$ cat src/rtl/mem_port_router.sv
// mem_port_router: drives the shared SRAM port with the granted requester's access
// and returns each completion to its originating port after a fixed latency.
//
// Parameters: PORTS requesters, ADDR_W/DATA_W SRAM widths, RD_LAT SRAM read latency (1..4).
// Ports:
//   clk, rst            clock, asynchronous active-high reset
//   gnt                 one-hot grant from mem_arbiter (all-zero = idle)
//   port_addr/wdata/we  flattened per-port request buses (port i at [i*W +: W])
//   mem_en/we/addr/wdata registered SRAM access
//   mem_rdata           SRAM read data, valid RD_LAT cycles after a read mem_en
//   rsp_valid           one-hot completion pulse to the originating port
//   rsp_rdata           read data accompanying rsp_valid for reads (holds otherwise)
//   err                 sticky illegal-grant flag
// Optional feature: define MEM_ROUTER_GNT_CHK_EN to build the multi-bit grant checker;
// otherwise err is tied to 0.
module mem_port_router #(
  parameter int PORTS  = 16,
  parameter int ADDR_W = 16,
  parameter int DATA_W = 32,
  parameter int RD_LAT = 2
) (
  input  logic                     clk,
  input  logic                     rst,
  input  logic [PORTS-1:0]         gnt,
  input  logic [PORTS*ADDR_W-1:0]  port_addr,
  input  logic [PORTS*DATA_W-1:0]  port_wdata,
  input  logic [PORTS-1:0]         port_we,
  output logic                     mem_en,
  output logic                     mem_we,
  output logic [ADDR_W-1:0]        mem_addr,
  output logic [DATA_W-1:0]        mem_wdata,
  input  logic [DATA_W-1:0]        mem_rdata,
  output logic [PORTS-1:0]         rsp_valid,
  output logic [DATA_W-1:0]        rsp_rdata,
  output logic                     err
);
  localparam int IDX_W = (PORTS > 1) ? $clog2(PORTS) : 1;
  localparam int TAG_W = IDX_W + 2;
  localparam logic [PORTS-1:0] ONE = {{(PORTS-1){1'b0}}, 1'b1};
  logic [IDX_W-1:0]  w_idx;
  logic              w_any;
  logic              w_we;
  logic [ADDR_W-1:0] w_addr;
  logic [DATA_W-1:0] w_wdata;
  logic [TAG_W-1:0]  w_last;
  // Tag entry layout: {valid, we, idx}
  logic [TAG_W-1:0]  r_tag [RD_LAT+1];
  // Scan from the top so the lowest set bit is the last assignment and wins.
  always_comb begin
    w_idx = '0;
    for (int i = PORTS-1; i >= 0; i--)
      if (gnt[i]) w_idx = IDX_W'(i);
  end
  assign w_any   = |gnt;
  assign w_we    = port_we[w_idx];
  assign w_addr  = port_addr[w_idx*ADDR_W +: ADDR_W];
  assign w_wdata = port_wdata[w_idx*DATA_W +: DATA_W];
  always_ff @(posedge clk or posedge rst) begin
    if (rst) begin
      mem_en    <= 1'b0;
      mem_we    <= 1'b0;
      mem_addr  <= '0;
      mem_wdata <= '0;
      for (int i = 0; i <= RD_LAT; i++) r_tag[i] <= '0;
    end else begin
      mem_en <= w_any;
      mem_we <= w_any & w_we;
      if (w_any) begin
        mem_addr  <= w_addr;
        mem_wdata <= w_wdata;
      end
      r_tag[0] <= {w_any, w_any & w_we, w_idx};
      for (int i = 1; i <= RD_LAT; i++) r_tag[i] <= r_tag[i-1];
    end
  end
  // The last tag entry lines up with the cycle in which mem_rdata is valid for a read.
  assign w_last = r_tag[RD_LAT];
  always_ff @(posedge clk or posedge rst) begin
    if (rst) begin
      rsp_valid <= '0;
      rsp_rdata <= '0;
    end else begin
      rsp_valid <= w_last[TAG_W-1] ? ONE << w_last[IDX_W-1:0] : '0;
      if (w_last[TAG_W-1] && !w_last[TAG_W-2]) rsp_rdata <= mem_rdata;
    end
  end
`ifdef MEM_ROUTER_GNT_CHK_EN
  logic w_multi;
  // More than one bit set: clearing the lowest set bit leaves something behind.
  assign w_multi = (gnt & (gnt - ONE)) != '0;
  always_ff @(posedge clk or posedge rst) begin
    if (rst) err <= 1'b0;
    else if (w_multi) err <= 1'b1;
  end
  always @(posedge clk) begin
    if (!rst) assert (!w_multi) else $error("mem_port_router: illegal grant %h at %0t", gnt, $time);
  end
`else
  assign err = 1'b0;
`endif
endmodule
$ cat config.mk
export PLATFORM = asap7
export DESIGN_NAME = mem_port_router
export DESIGN_NICKNAME = d
export VERILOG_FILES = /design/src/rtl/mem_port_router.sv
export SDC_FILE = /design/constraint.sdc
export NUM_CORES = 1
export LEC_CHECK = 0
export BUFFER_PORTS_ARGS = -buffer_cell BUFx2_ASAP7_75t_R
export CAP_MARGIN = 10
export CORE_AREA = 3 3 28.6 28.8
export CORNER = BC
export CTS_BUF_LIST = BUFx8_ASAP7_75t_R
export DETAILED_ROUTE_END_ITERATION = 10
export DIE_AREA = 0 0 31.6 31.8
export HOLD_SLACK_MARGIN = 12.0
export PLACE_DENSITY_LB_ADDON = 0.12
export SYNTH_ARGS = -nofsm -noshare
export SYNTH_HDL_FRONTEND = slang
export SYNTH_SLANG_ARGS = --single-unit
$ cat constraint.sdc
# times in ps, capacitances in fF
create_clock -name clk -period 380 [get_ports clk]
set_input_delay 76 -clock clk [delete_from_list [all_inputs] [get_ports clk]]
set_output_delay 76 -clock clk [all_outputs]
set_load 5 [all_outputs]
**Word-level counts from Yosys, hierarchy flattened**

Index checks and enable logic that the tools add are counted.

- Flip-flop bits (word level): 116
- Input port bits: 834
- Output and inout port bits: 99
- Logic and storage cells: 36

- Magnitude comparators: 1
- Shifts and indexed selects: 3
- Muxes and demuxes: 19
- Bitwise logic cells: 1
- Reduce and logical (&&, ||, !) cells: 3

Operators with widths:

| kind | number |
|---|---|
| $shiftx 512x10->32 | 1 |
| $shiftx 256x9->16 | 1 |
| $mux 4 | 16 |
| $mux 16 | 1 |
| $reduce_or 16->1 | 1 |
| $shl 1x4->16 const A | 1 |
| $lt 4x5->1 const B | 1 |
| $bmux 1 s4 | 1 |
| $and 1x1->1 | 1 |
| $logic_and 1x1->1 | 1 |
| $logic_not 1->1 | 1 |
| $mux 1 | 1 |

**Longest topological paths before layout**

Gate-level depths: netlist of run 1.

- Depth after elaboration: 19
- Mapped depth: 12
- Depth with buffers taken out: 9

**Worst setup path before layout of run 1**

No wires, ideal clock.

- Path type: in2reg
- Start: in gnt[10]
- End: reg mem_wdata[11]
- Library setup time: 14.7 ps
- Arrival: 269.2 ps
- Data required time: 365.3 ps
- Slack: 96.1 ps
- Cell stages on the path: 11
- Path buffers: 3
- Cells stage by stage: OR4x1 > AO21x1 > AO21x1 > BUFx3 > INVx2 > BUFx6f > BUFx2 > AND3x1 > OR5x1 > AND4x1 > OA33x2

- Word-level cells in the longest chain between the ends: 12
- Elaborated cells between the ends (all ways): 13
- Classes of those cells: shift (1); mux (11); reduce/logical (1)

RTL lines:

| item | RTL line | text |
|---|---|---|
| from (decl) | 24 | `input logic [PORTS-1:0] gnt,` |
| $mux 4 (11 in a row) | 52 | `if (gnt[i]) w_idx = IDX_W'(i);` |
| $shiftx 512x10->32 | 57 | `assign w_wdata = port_wdata[w_idx*DATA_W +: DATA_W];` |
| to (signal assigned) | 70 | `mem_wdata <= w_wdata;` |
| to (decl) | 31 | `output logic [DATA_W-1:0] mem_wdata,` |

Parallel ways exist; a longest one is shown, timed or not.
A chain may end at the register's enable or synchronous reset.

**Worst setup path in the final report of run 1**

- Start: in gnt[2]
- End: reg mem_wdata[20]

- Word-level cells in the longest chain between the ends: 4
- Elaborated cells between the ends (all ways): 5
- Classes of those cells: shift (1); mux (3); reduce/logical (1)

RTL lines:

| item | RTL line |
|---|---|
| $mux 4 (3 in a row) | 52 |
| $shiftx 512x10->32 | 57 |

Parallel ways exist; a longest one is shown, timed or not.

==> results.md, run 1 <==
* Fin crit share at between 90 and 100%
* Final setup viols at 0
* TritonRoute pass-1 iters at 4
* Slew Limit Fails at 0
* Hold Crit Class: reg -> reg
* First-pass GRT wire length at between 15000 and 20000 µm
* Non-Filler Instances at a little under 3000
* Final design utilization at approximately 43%
* Slew Limit Headroom at 17.9%
* CTS tree: done
* Power per cell area at 7110 mW/mm²
* Power share of the sequential group at a little under a quarter
* CP delay by family, top: compound AO/OA/AOI/OAI gates
* Initial core utilization at between 30% and 40%
* Layout overhead on the synthesized area at 37.1%
* Routed Antenna Nets at 0
* Clk slew on worst S/H paths at 13 ps
* Number of DRC markers in iteration 0 at 664
* Leak at around 170 nW
* Longest Clk Path Bufs at 2
* RSZ-0062 raised after global routing: false
* Combined area of the multi-input logic cells at 138 µm²
* Count of different cell masters after synthesis at 35
* Final wirelength at ~12000 µm
* WL M3 at approximately 4000 µm
* Peak VDD IR at between 3 and 4 mV
* CTS Hold Bufs at 0
* Critical path class: in -> reg
* Post-CTS Setup Inserts at 0
* Std cell rows at 94
* WL M2 at 3820 µm
* Root Buffer: BUFx8
* Seq. cell area at 43.2 µm²
* Critical-path maximum fanout at a little over 80
* Core ar. at 648 µm²
* Psw at a little under 0.8 mW
* DR vias/cell at roughly 7.9
* Clk pwr share at 24.4%
* Vias in the first global route at approximately 21000
* Asr flop ratio synth at 100%
* Total GRT Usage at between 10% and 20%
* Top-count cell post-synth: AND3x1
* Sw Share at 39.8%
* CP cell instances: BUFx2, OR2x2, OR3x1, AO21x2, BUFx6f, BUFx6f, AND3x1, AOI211x1, OAI21x1, OA211x2, AO221x1
* Crit path top cell by count: BUFx6f
* YS warnings at 1
* Synth cell count leaders: AND3x1, AND2x2, BUFx2
* Combinational share of power at a little over half
* CP required at about 430 ps
* WP data arrival at between 400 and 500 ps
* Clock Skew at 4.24 ps
* Cell count after synthesis at around 1800
* Max stage delay on crit path at between 30 and 40 ps
* Status: finished, final reports clean
* Final min period at approximately 360 ps
* Syn Std Cell Area at 204 µm²
* Share of cells above drive strength 1 at roughly 57%
* Critical Path End Type: flip-flop
* H-tree Lvls at 4
* Avg Inst Size Synth at 0.114 µm²
* Port bufs at 931
* # diodes at 0
* Cell taking the most area after synthesis: DFFASRHQNx1
* CP max stage cell: OA211x2
* # IOs at ~930
* Tightest Pin Transition at about 260 ps
* Clock buffer count from CTS at 17
* Final net count at roughly 3500
* Largest net degree at the start of global routing at 86
* Via count at about 23000
* Internal at about 1.2 mW
* Maxcap violations at 0
* Top-area cell type share of the netlist area at about a fifth
* Hold WS at 29.2 ps
* Final hold violation count at 0
* Clock Sinks at around 110
* Placer's final routability congestion estimate at just over 0.6
* CP startpoint kind: input pin
* # DRC at 0
* Register area share after synthesis at about a fifth
* Resized Gates After CTS at 0
* Fmax achieved at 2.81 GHz
* Crit path buf inv count at 3
* DR WL M4 at between 2000 and 3000 µm
* Synth Flop Type: DFFASRHQNx1
* Clk Latency, worst-skew pair at 53 ps
* HPWL Detailed at approximately 11000 µm
* Die area at 0.00100 mm²
* Die height at 31.8 µm
* Width of the die at 31.6 µm
* Drt wl/cell at about 4.2 µm
* Final TNS setup at 0 ps
* Total grt overflow at 0
* Fillers at between 3000 and 4000
* Inst Count DP at slightly below 3000
* Ranking of synthesized cells by area: DFFASRHQNx1, AND3x1, AND2x2
* Yosys reg bits at 114
[power groups by stage]
stage	Clock (mW)	Combinational [mW]	Sequential, mW
3_3_place_gp	0	1.04	0.466
2_1_floorplan	0	0.701	0.466
3_5_place_dp	0	1.04	0.466
6_report	0.486	1.05	0.457
5_1_grt	0.513	1.09	0.460
4_1_cts	0.494	1.04	0.458
[worst paths after layout]
kind                       cells past startpoint                        end  slack [ps]                start
max reg2reg                                    3  rsp_rdata[28]$_DFFE_PP0P_         150  w_last[4]$_DFF_PP0_
min reg2reg                                    1        w_last[2]$_DFF_PP0_          29   r_tag[8]$_DFF_PP0_
max                                           11  mem_wdata[20]$_DFFE_PP0P_          25               gnt[2]
max in group asynchronous                      3   rsp_rdata[3]$_DFFE_PP0P_         239                  rst
min                                            1        w_last[2]$_DFF_PP0_          29   r_tag[8]$_DFF_PP0_
min in group asynchronous                      2   rsp_rdata[4]$_DFFE_PP0P_          30                  rst
[routing by layer]
| layer | share of wire, % | GRT usage [%] |
|---|---|---|
| M7 | 0 | 0 |
| M3 | 32 | 19.0 |
| M6 | 0.22 | 0.132 |
| M5 | 17 | 13.9 |
| M4 | 20 | 13.4 |
| M2 | 31 | 25.9 |
[flip-flops by register name, summed over array words and instances (netlist names)]
name       cells
r_tag         11
rsp_rdata     32
mem_en         1
rsp_valid     16
mem_addr      16
w_last         6
mem_wdata     32
[layout by cell type (no fill, tap or decap), types with 2 or more instances in the layout]
master        synthesis  routed
BUFx2               151     931
AND3x1              354     354
AND2x2              235     235
INVx1               133     132
OA21x2              122     122
AO21x1              116     115
DFFASRHQNx1         114     114
TIEHIx1               1     114
OR2x2                66      66
OR3x1                58      58
AOI211x1             54      54
OA211x2              44      44
AOI21x1              38      38
AO221x1              36      36
AND4x1               36      36
BUFx3                36      34
OR4x1                33      33
OR5x1                30      30
OA33x2               30      30
BUFx6f               13      26
OAI21x1              23      23
AO211x2              18      18
AO31x2               18      18
BUFx8                 0      17
NAND2x1              13      13
NOR2x1                9       9
CKINVDCx5p33          0       6
INVx3                 1       4
INVx5                 0       4
AND5x1                3       3
AO21x2                1       2
INVx4                 0       2
[final cells by class]
| class | instances | share of cell area, % |
|---|---|---|
| clock buffers | 17 | 1.06 |
| well taps | 236 | 2.46 |
| repair buffers | 991 | 26.6 |
| clock inverters | 15 | 1.16 |
| tie cells | 115 | 1.80 |
| multi-input cells | 1340 | 49.3 |
| inverters | 136 | 2.18 |
| flip-flops and latches | 114 | 15.4 |
[through the flow]
| stage | area, µm² | setup WS (ps) | power [mW] |
|---|---|---|---|
| 3_5_place_dp | 274 | 21.7 | 1.51 |
| 2_1_floorplan | 209 | 93.2 | 1.17 |
| 5_1_grt | 280 | 38.2 | 2.06 |
| 6_report | 280 | 24.5 | 1.99 |
| 4_1_cts | 280 | 83.3 | 1.99 |
| 3_3_place_gp | 274 | 25.2 | 1.50 |
[worst reg2reg max path, stage delays in order, from the launching register on]
cell and delay [ps]:
DFFASRHQNx1 39, BUFx3 29, NAND2x1 100, OA21x2 47
[logic make-up (layout without fill, tap and decap cells)]
group	after synthesis	in the layout	share of synthesized area, %
AND/OR/NAND/NOR	838	838	36.9
AO/OA/AOI/OAI	502	502	30.7
flip-flops	114	114	21.1
buffers and inverters	343	1159	11.3
other	2	115	0.0428
(Power assumes the default switching activity.)
==> inputs of run 2 (changes only) <==
- CORE_AREA: 3 3 28.6 28.8 -> 3 3 28.9 29.1
- DIE_AREA: 0 0 31.6 31.8 -> 0 0 31.9 32.1
- clock period: 380 -> 440 ps (I/O delays scaled with it)
==> results.md, run 2 (synthesized netlist as in run 1, its figures left out) <==
* Via count at 23100 (-0.58%)
* Drt wl/cell at 4.21 µm (+0.33%)
* PnR worst setup slack at 72.4 ps (+47.9 ps)
* Failing checks: max-slew violations
* Port bufs at 931 (unchanged)
* CTS tree: done
* Slew Limit Fails at 21 (+21)
* Root Buffer: BUFx8
* # diodes at 0 (unchanged)
* CP max stage cell: AND3x1
* Final wirelength at 12500 µm (+0.16%)
* Final net count at 3542 (-0.20%)
* TritonRoute pass-1 iters at 5 (+1)
* Cell count of the worst hold path at 1 (unchanged)
* Internal at 1.04 mW (-13%)
* Core ar. at 663 µm² (+2.3%)
* Placer's final routability congestion estimate at 0.621 (+0.11%)
* Max stage delay on crit path at 44 ps (+6 ps)
* HPWL Detailed at 10500 µm (-0.28%)
* Hold Crit Class: reg -> reg
* Maxcap violations at 0 (unchanged)
* Fmax achieved at roughly 2.7 GHz
* # IOs at 933 (unchanged)
* Total grt overflow at 0 (unchanged)
* CP required at 484 ps (+58 ps)
* Most common cell after layout, fill and taps aside: BUFx2
* Clock Skew at 4.23 ps (-0.0124 ps)
* Combinational share of power at 52.6% (about the same)
* DR vias/cell at 7.82 (-0.41%)
* WP data arrival at 412 ps (+10 ps)
* Most frequent cells in the layout: BUFx2, AND3x1, AND2x2
* Sw Share at 39.8% (+0.052 points)
* Width of the die at 31.9 µm (+0.95%)
* Slew Limit Headroom at -3.62% (-22 points)
* Layout overhead on the synthesized area at 36.5%
* Resized Gates After CTS at 0 (unchanged)
* Routed Antenna Nets at 0 (unchanged)
* Die height at 32.1 µm (+0.94%)
* Std cell rows at 95 (+1.1%)
* Status: complete, but fails checks
* M2 GRT Util at 25.7% (-0.21 points)
* Die area at 0.00102 mm² (+1.9%)
* Total GRT Usage at 13.8% (-0.30 points)
* Critical path class: in -> reg
* CP cell instances: BUFx2, OR2x2, OR3x1, AO21x2, BUFx6f, AND3x1, AOI211x1, OAI21x1, OA211x2, AO221x1
* Psw at 0.687 mW (-13%)
* Dpl ws at 58.0 ps (+36.3 ps)
* Number of DRC markers in iteration 0 at 781 (+18%)
* Critical Path End Type: flip-flop
* First-pass GRT wire length at 16200 µm (about the same)
* M3 global-route usage at 19.3% (+0.24 points)
* Clk Latency, worst-skew pair at 52 ps (about the same)
* Power share of the sequential group at 23.0% (about the same)
* Vias in the first global route at 20900 (+0.20%)
* # DRC at 0 (unchanged)
* Longest Clk Path Bufs at 2 (unchanged)
* Biggest regs: mem_wdata x32, rsp_rdata x32
* Tightest Pin Transition at 332 ps (+68.8 ps)
* Final TNS setup at 0 ps (unchanged)
* Share of cells above drive strength 1 at 57.2% (-0.11 points)
* CTS Hold Bufs at 0 (unchanged)
* Final hold violation count at 0 (unchanged)
* Final setup viols at 0 (unchanged)
* GR Util M4 at 11.9% (-1.5 points)
* RSZ-0062 raised after global routing: false
* Clk pwr share at 24.4% (about the same)
* H-tree Lvls at 4 (unchanged)
* Clock buffer count from CTS at 17 (unchanged)
* Leak at 170 nW (-0.66%)
* Clk slew on worst S/H paths at 13 ps (about the same)
* CP startpoint kind: input pin
* Final min period at 368 ps
* Largest net degree at the start of global routing at 111 (+29%)
* Critical-path maximum fanout at 110 (+34%)
* Power per cell area at 6180 mW/mm² (-13%)
* Most Used Layer, Global Route: M2
* Initial core utilization at 30.8% (-0.72 points)
* Reg2reg path depth at 4 (+1)
* Clock Sinks at 114 (unchanged)
* Post-CTS Setup Inserts at 0 (unchanged)
* Fin crit share at a little over four fifths
* Peak VDD IR at 2.35 mV (-29%)
## run 2: cell count changes in the layout (fill, tap and decap cells not counted), sizes merged
cell	delta
BUF	-7
CKINVDC	-1
INV	+1
## run 2: per-stage QoR
step | hold WS (ps) | total power, mW | utilization (%) | area (µm²) | instances
after floorplan | 30.8 | 1.01 | - | 209 | 1912
after CTS | 27.0 | 1.72 | 42.1 | 279 | 2959
after global placement | 30.9 | 1.30 | 41.1 | 273 | 2927
final | 27.4 | 1.73 | 42.1 | 279 | 2959
after global routing | 28.1 | 1.78 | 42.1 | 279 | 2959
after detailed placement | 31.1 | 1.30 | 41.1 | 273 | 2927
## run 2: final cells by class
| cell class | instances | area (µm²) |
|---|---|---|
| Inverter | 136 | 6.11 |
| Timing Repair Buffer | 984 | 73.6 |
| Fill cell | 3828 | 384 |
| Tap cell | 238 | 6.94 |
| Tie cell | 115 | 5.03 |
| Sequential cell | 114 | 43.2 |
| Multi-Input combinational cell | 1340 | 138 |
| Clock inverter | 15 | 3.09 |
| Clock buffer | 17 | 2.97 |
## run 2: worst max-delay path, delay by kind of cell
| family | cells | cell delay (ps) |
|---|---|---|
| buf+inv | 2 | 34 |
| compound gates | 5 | 108 |
| simple gates | 3 | 83 |
## run 2: path summary, 6_finish.rpt
check                                    start                        end  slack, ps
hold reg to reg            r_tag[14]$_DFF_PP0_         r_tag[8]$_DFF_PP0_         27
setup reg to reg           w_last[4]$_DFF_PP0_  rsp_rdata[26]$_DFFE_PP0P_        266
min in group asynchronous                  rst  rsp_rdata[25]$_DFFE_PP0P_         44
setup / recovery                        gnt[2]  mem_wdata[12]$_DFFE_PP0P_         72
max in group asynchronous                  rst  rsp_rdata[10]$_DFFE_PP0P_        243
hold / removal             r_tag[14]$_DFF_PP0_         r_tag[8]$_DFF_PP0_         27
## run 2: power groups by stage
stage          Clock, mW  Combinational [mW]  Sequential (mW)
2_1_floorplan          0               0.605            0.403
3_3_place_gp           0               0.897            0.403
3_5_place_dp           0               0.901            0.403
4_1_cts            0.425               0.903            0.396
5_1_grt            0.444               0.943            0.398
6_report           0.421               0.908            0.396
## run 2: layer usage
layer	wire [µm]	share of wire (%)
M7	0	0
M6	1	0.0080
M5	2070	17
M4	2500	20
M3	4130	33
M2	3760	30
==> inputs of run 3 (changes only) <==
- clock period: 440 -> 335 ps (I/O delays scaled with it)
==> results.md, run 3 (synthesized netlist as in run 1, its figures left out) <==
* Critical-path maximum fanout at 36 (-67%)
* Clock Sinks at 114 (unchanged)
* Most frequent cells in the layout: BUFx2, AND3x1, AND2x2
* H-tree Lvls at 4 (unchanged)
* Max stage delay on crit path at 34 ps (-10 ps)
* Slew Limit Headroom at 40.0% (+44 points)
* CTS Hold Bufs at 0 (unchanged)
* TritonRoute pass-1 iters at 4 (-1)
* HPWL Detailed at 10900 µm (+3.6%)
* Core ar. at 663 µm² (unchanged)
* First-pass GRT wire length at 16500 µm (+1.4%)
* Via count at 23600 (+2.0%)
* Status: finished, final reports clean
* Total Power at 2.29 mW (+33%)
* Drt wl/cell at 4.21 µm (-0.15%)
* CP max stage cell: OA211x2
* Maxcap violations at 0 (unchanged)
* Share of cells above drive strength 1 at 57.9% (+0.67 points)
* CP startpoint kind: input pin
* Crit path buf inv count at 4 (+2)
* Final hold violation count at 0 (unchanged)
* WP data arrival at 336 ps (-76 ps)
* Resized Gates After CTS at 0 (unchanged)
* Tightest Pin Transition at 192 ps (-140 ps)
* Die area at 0.00102 mm² (unchanged)
* Std cell rows at 95 (unchanged)
* Leak at 176 nW (+3.4%)
* CTS tree: done
* Number of DRC markers in iteration 0 at 713 (-8.7%)
* Total grt overflow at 0 (unchanged)
* CP required at 380 ps (-105 ps)
* Final design utilization at 42.8% (+0.74 points)
* # diodes at 0 (unchanged)
* Final min period at 292 ps
* Clk Latency, worst-skew pair at 53 ps (+2 ps)
* Critical path class: in -> reg
* Final TNS setup at 0 ps (unchanged)
* Crit path top cell by count: BUFx6f
* Clock buffer count from CTS at 17 (unchanged)
* Width of the die at 31.9 µm (unchanged)
* Largest net degree at the start of global routing at 67 (-40%)
* Critical Path End Type: flip-flop
* Port bufs at 931 (unchanged)
* Most common cell after layout, fill and taps aside: BUFx2
* Longest Clk Path Bufs at 2 (unchanged)
* Dpl ws at 10.1 ps (-48.0 ps)
* Total GRT Usage at 14.0% (+0.20 points)
* Post-CTS Setup Inserts at 0 (unchanged)
* Fin crit share at 87.1%
* RSZ-0062 raised after global routing: false
* Initial core utilization at 30.8% (unchanged)
* Final setup viols at 0 (unchanged)
* Final wirelength at 12600 µm (+1.3%)
* Placer's final routability congestion estimate at 0.624 (+0.45%)
* Biggest regs: mem_wdata x32, rsp_rdata x32
* Final net count at 3585 (+1.2%)
* Peak VDD IR at 4.06 mV (+73%)
* Die height at 32.1 µm (unchanged)
* Vias in the first global route at 21400 (+2.6%)
* Routed Antenna Nets at 0 (unchanged)
* Hold Crit Class: reg -> reg
* DR vias/cell at 7.86 (+0.55%)
* Root Buffer: BUFx8
* Clk slew on worst S/H paths at 14 ps (about the same)
* Fillers at 3806 (-0.57%)
* # IOs at 933 (unchanged)
* PnR worst setup slack at 43.3 ps (-29.2 ps)
* Fmax achieved at 3.43 GHz
* Power per cell area at 8070 mW/mm² (+30%)
* # DRC at 0 (unchanged)
* Slew Limit Fails at 0 (-100%)
* CP delay by family, top: compound AO/OA/AOI/OAI gates
* Clock Skew at 5.11 ps (+0.889 ps)
* CP cell instances: BUFx2, OR4x1, AO21x1, AO21x2, INVx3, BUFx6f, BUFx6f, OAI21x1, OA211x2, AO221x1
* Layout overhead on the synthesized area at 38.9%
-- run 3: cell count changes in the layout (fill, tap and decap cells not counted), sizes merged --
cell / before / now
BUF: 1001 / 1044
CKINVDC: 7 / 5
INV: 144 / 146
-- run 3: stage by stage --
step	cells	cell area [µm²]	hold slack (ps)
after floorplan	1912	209	30.8
after global placement	2970	278	30.9
after detailed placement	2970	278	31.2
after CTS	3002	284	22.0
after global routing	3002	284	24.4
final	3002	284	27.3
-- run 3: path summary, 6_finish.rpt --
| check | from | endpoint | slack [ps] | cells after the start |
|---|---|---|---|---|
| hold / removal | r_tag[12]$_DFF_PP0_ | r_tag[6]$_DFF_PP0_ | 27 | 1 |
| hold reg to reg | r_tag[12]$_DFF_PP0_ | r_tag[6]$_DFF_PP0_ | 27 | 1 |
| setup / recovery | gnt[10] | mem_wdata[28]$_DFFE_PP0P_ | 43 | 10 |
| max in group asynchronous | rst | mem_addr[9]$_DFFE_PP0P_ | 198 | 3 |
| min in group asynchronous | rst | rsp_rdata[29]$_DFFE_PP0P_ | 38 | 2 |
| setup reg to reg | w_last[4]$_DFF_PP0_ | rsp_rdata[29]$_DFFE_PP0P_ | 114 | 3 |
-- run 3: worst register-to-register path: stages, from the launching register on --
cell         delay (ps)
DFFASRHQNx1          39
BUFx3                32
NAND2x1              88
OA21x2               48
-- run 3: cell type report --
class                      count  area, µm²  area share [%]
clock buffer                  17       2.97            1.05
clock inverter                15       2.73           0.960
inverter                     136       6.11            2.15
multi-input combinational   1340        138            48.6
sequential                   114       43.2            15.2
tap                          238       6.94            2.44
tie                          115       5.03            1.77
timing repair buffer        1027       78.9            27.8
-- run 3: power by group --
part	switching [mW]	internal (mW)	total (mW)
Sequential	0.0215	0.498	0.519
Clock	0.286	0.269	0.555
Combinational	0.608	0.609	1.22
-- run 3: metal layers --
layer  wire (µm)  up-vias  global-route usage [%]
M7             0        -                       0
M6             4        2                       0
M5          2200        8                    14.6
M4          2490      640                    11.8
M3          4100     2309                    19.2
M2          3850    12300                    26.1
M1             -     8302                       -
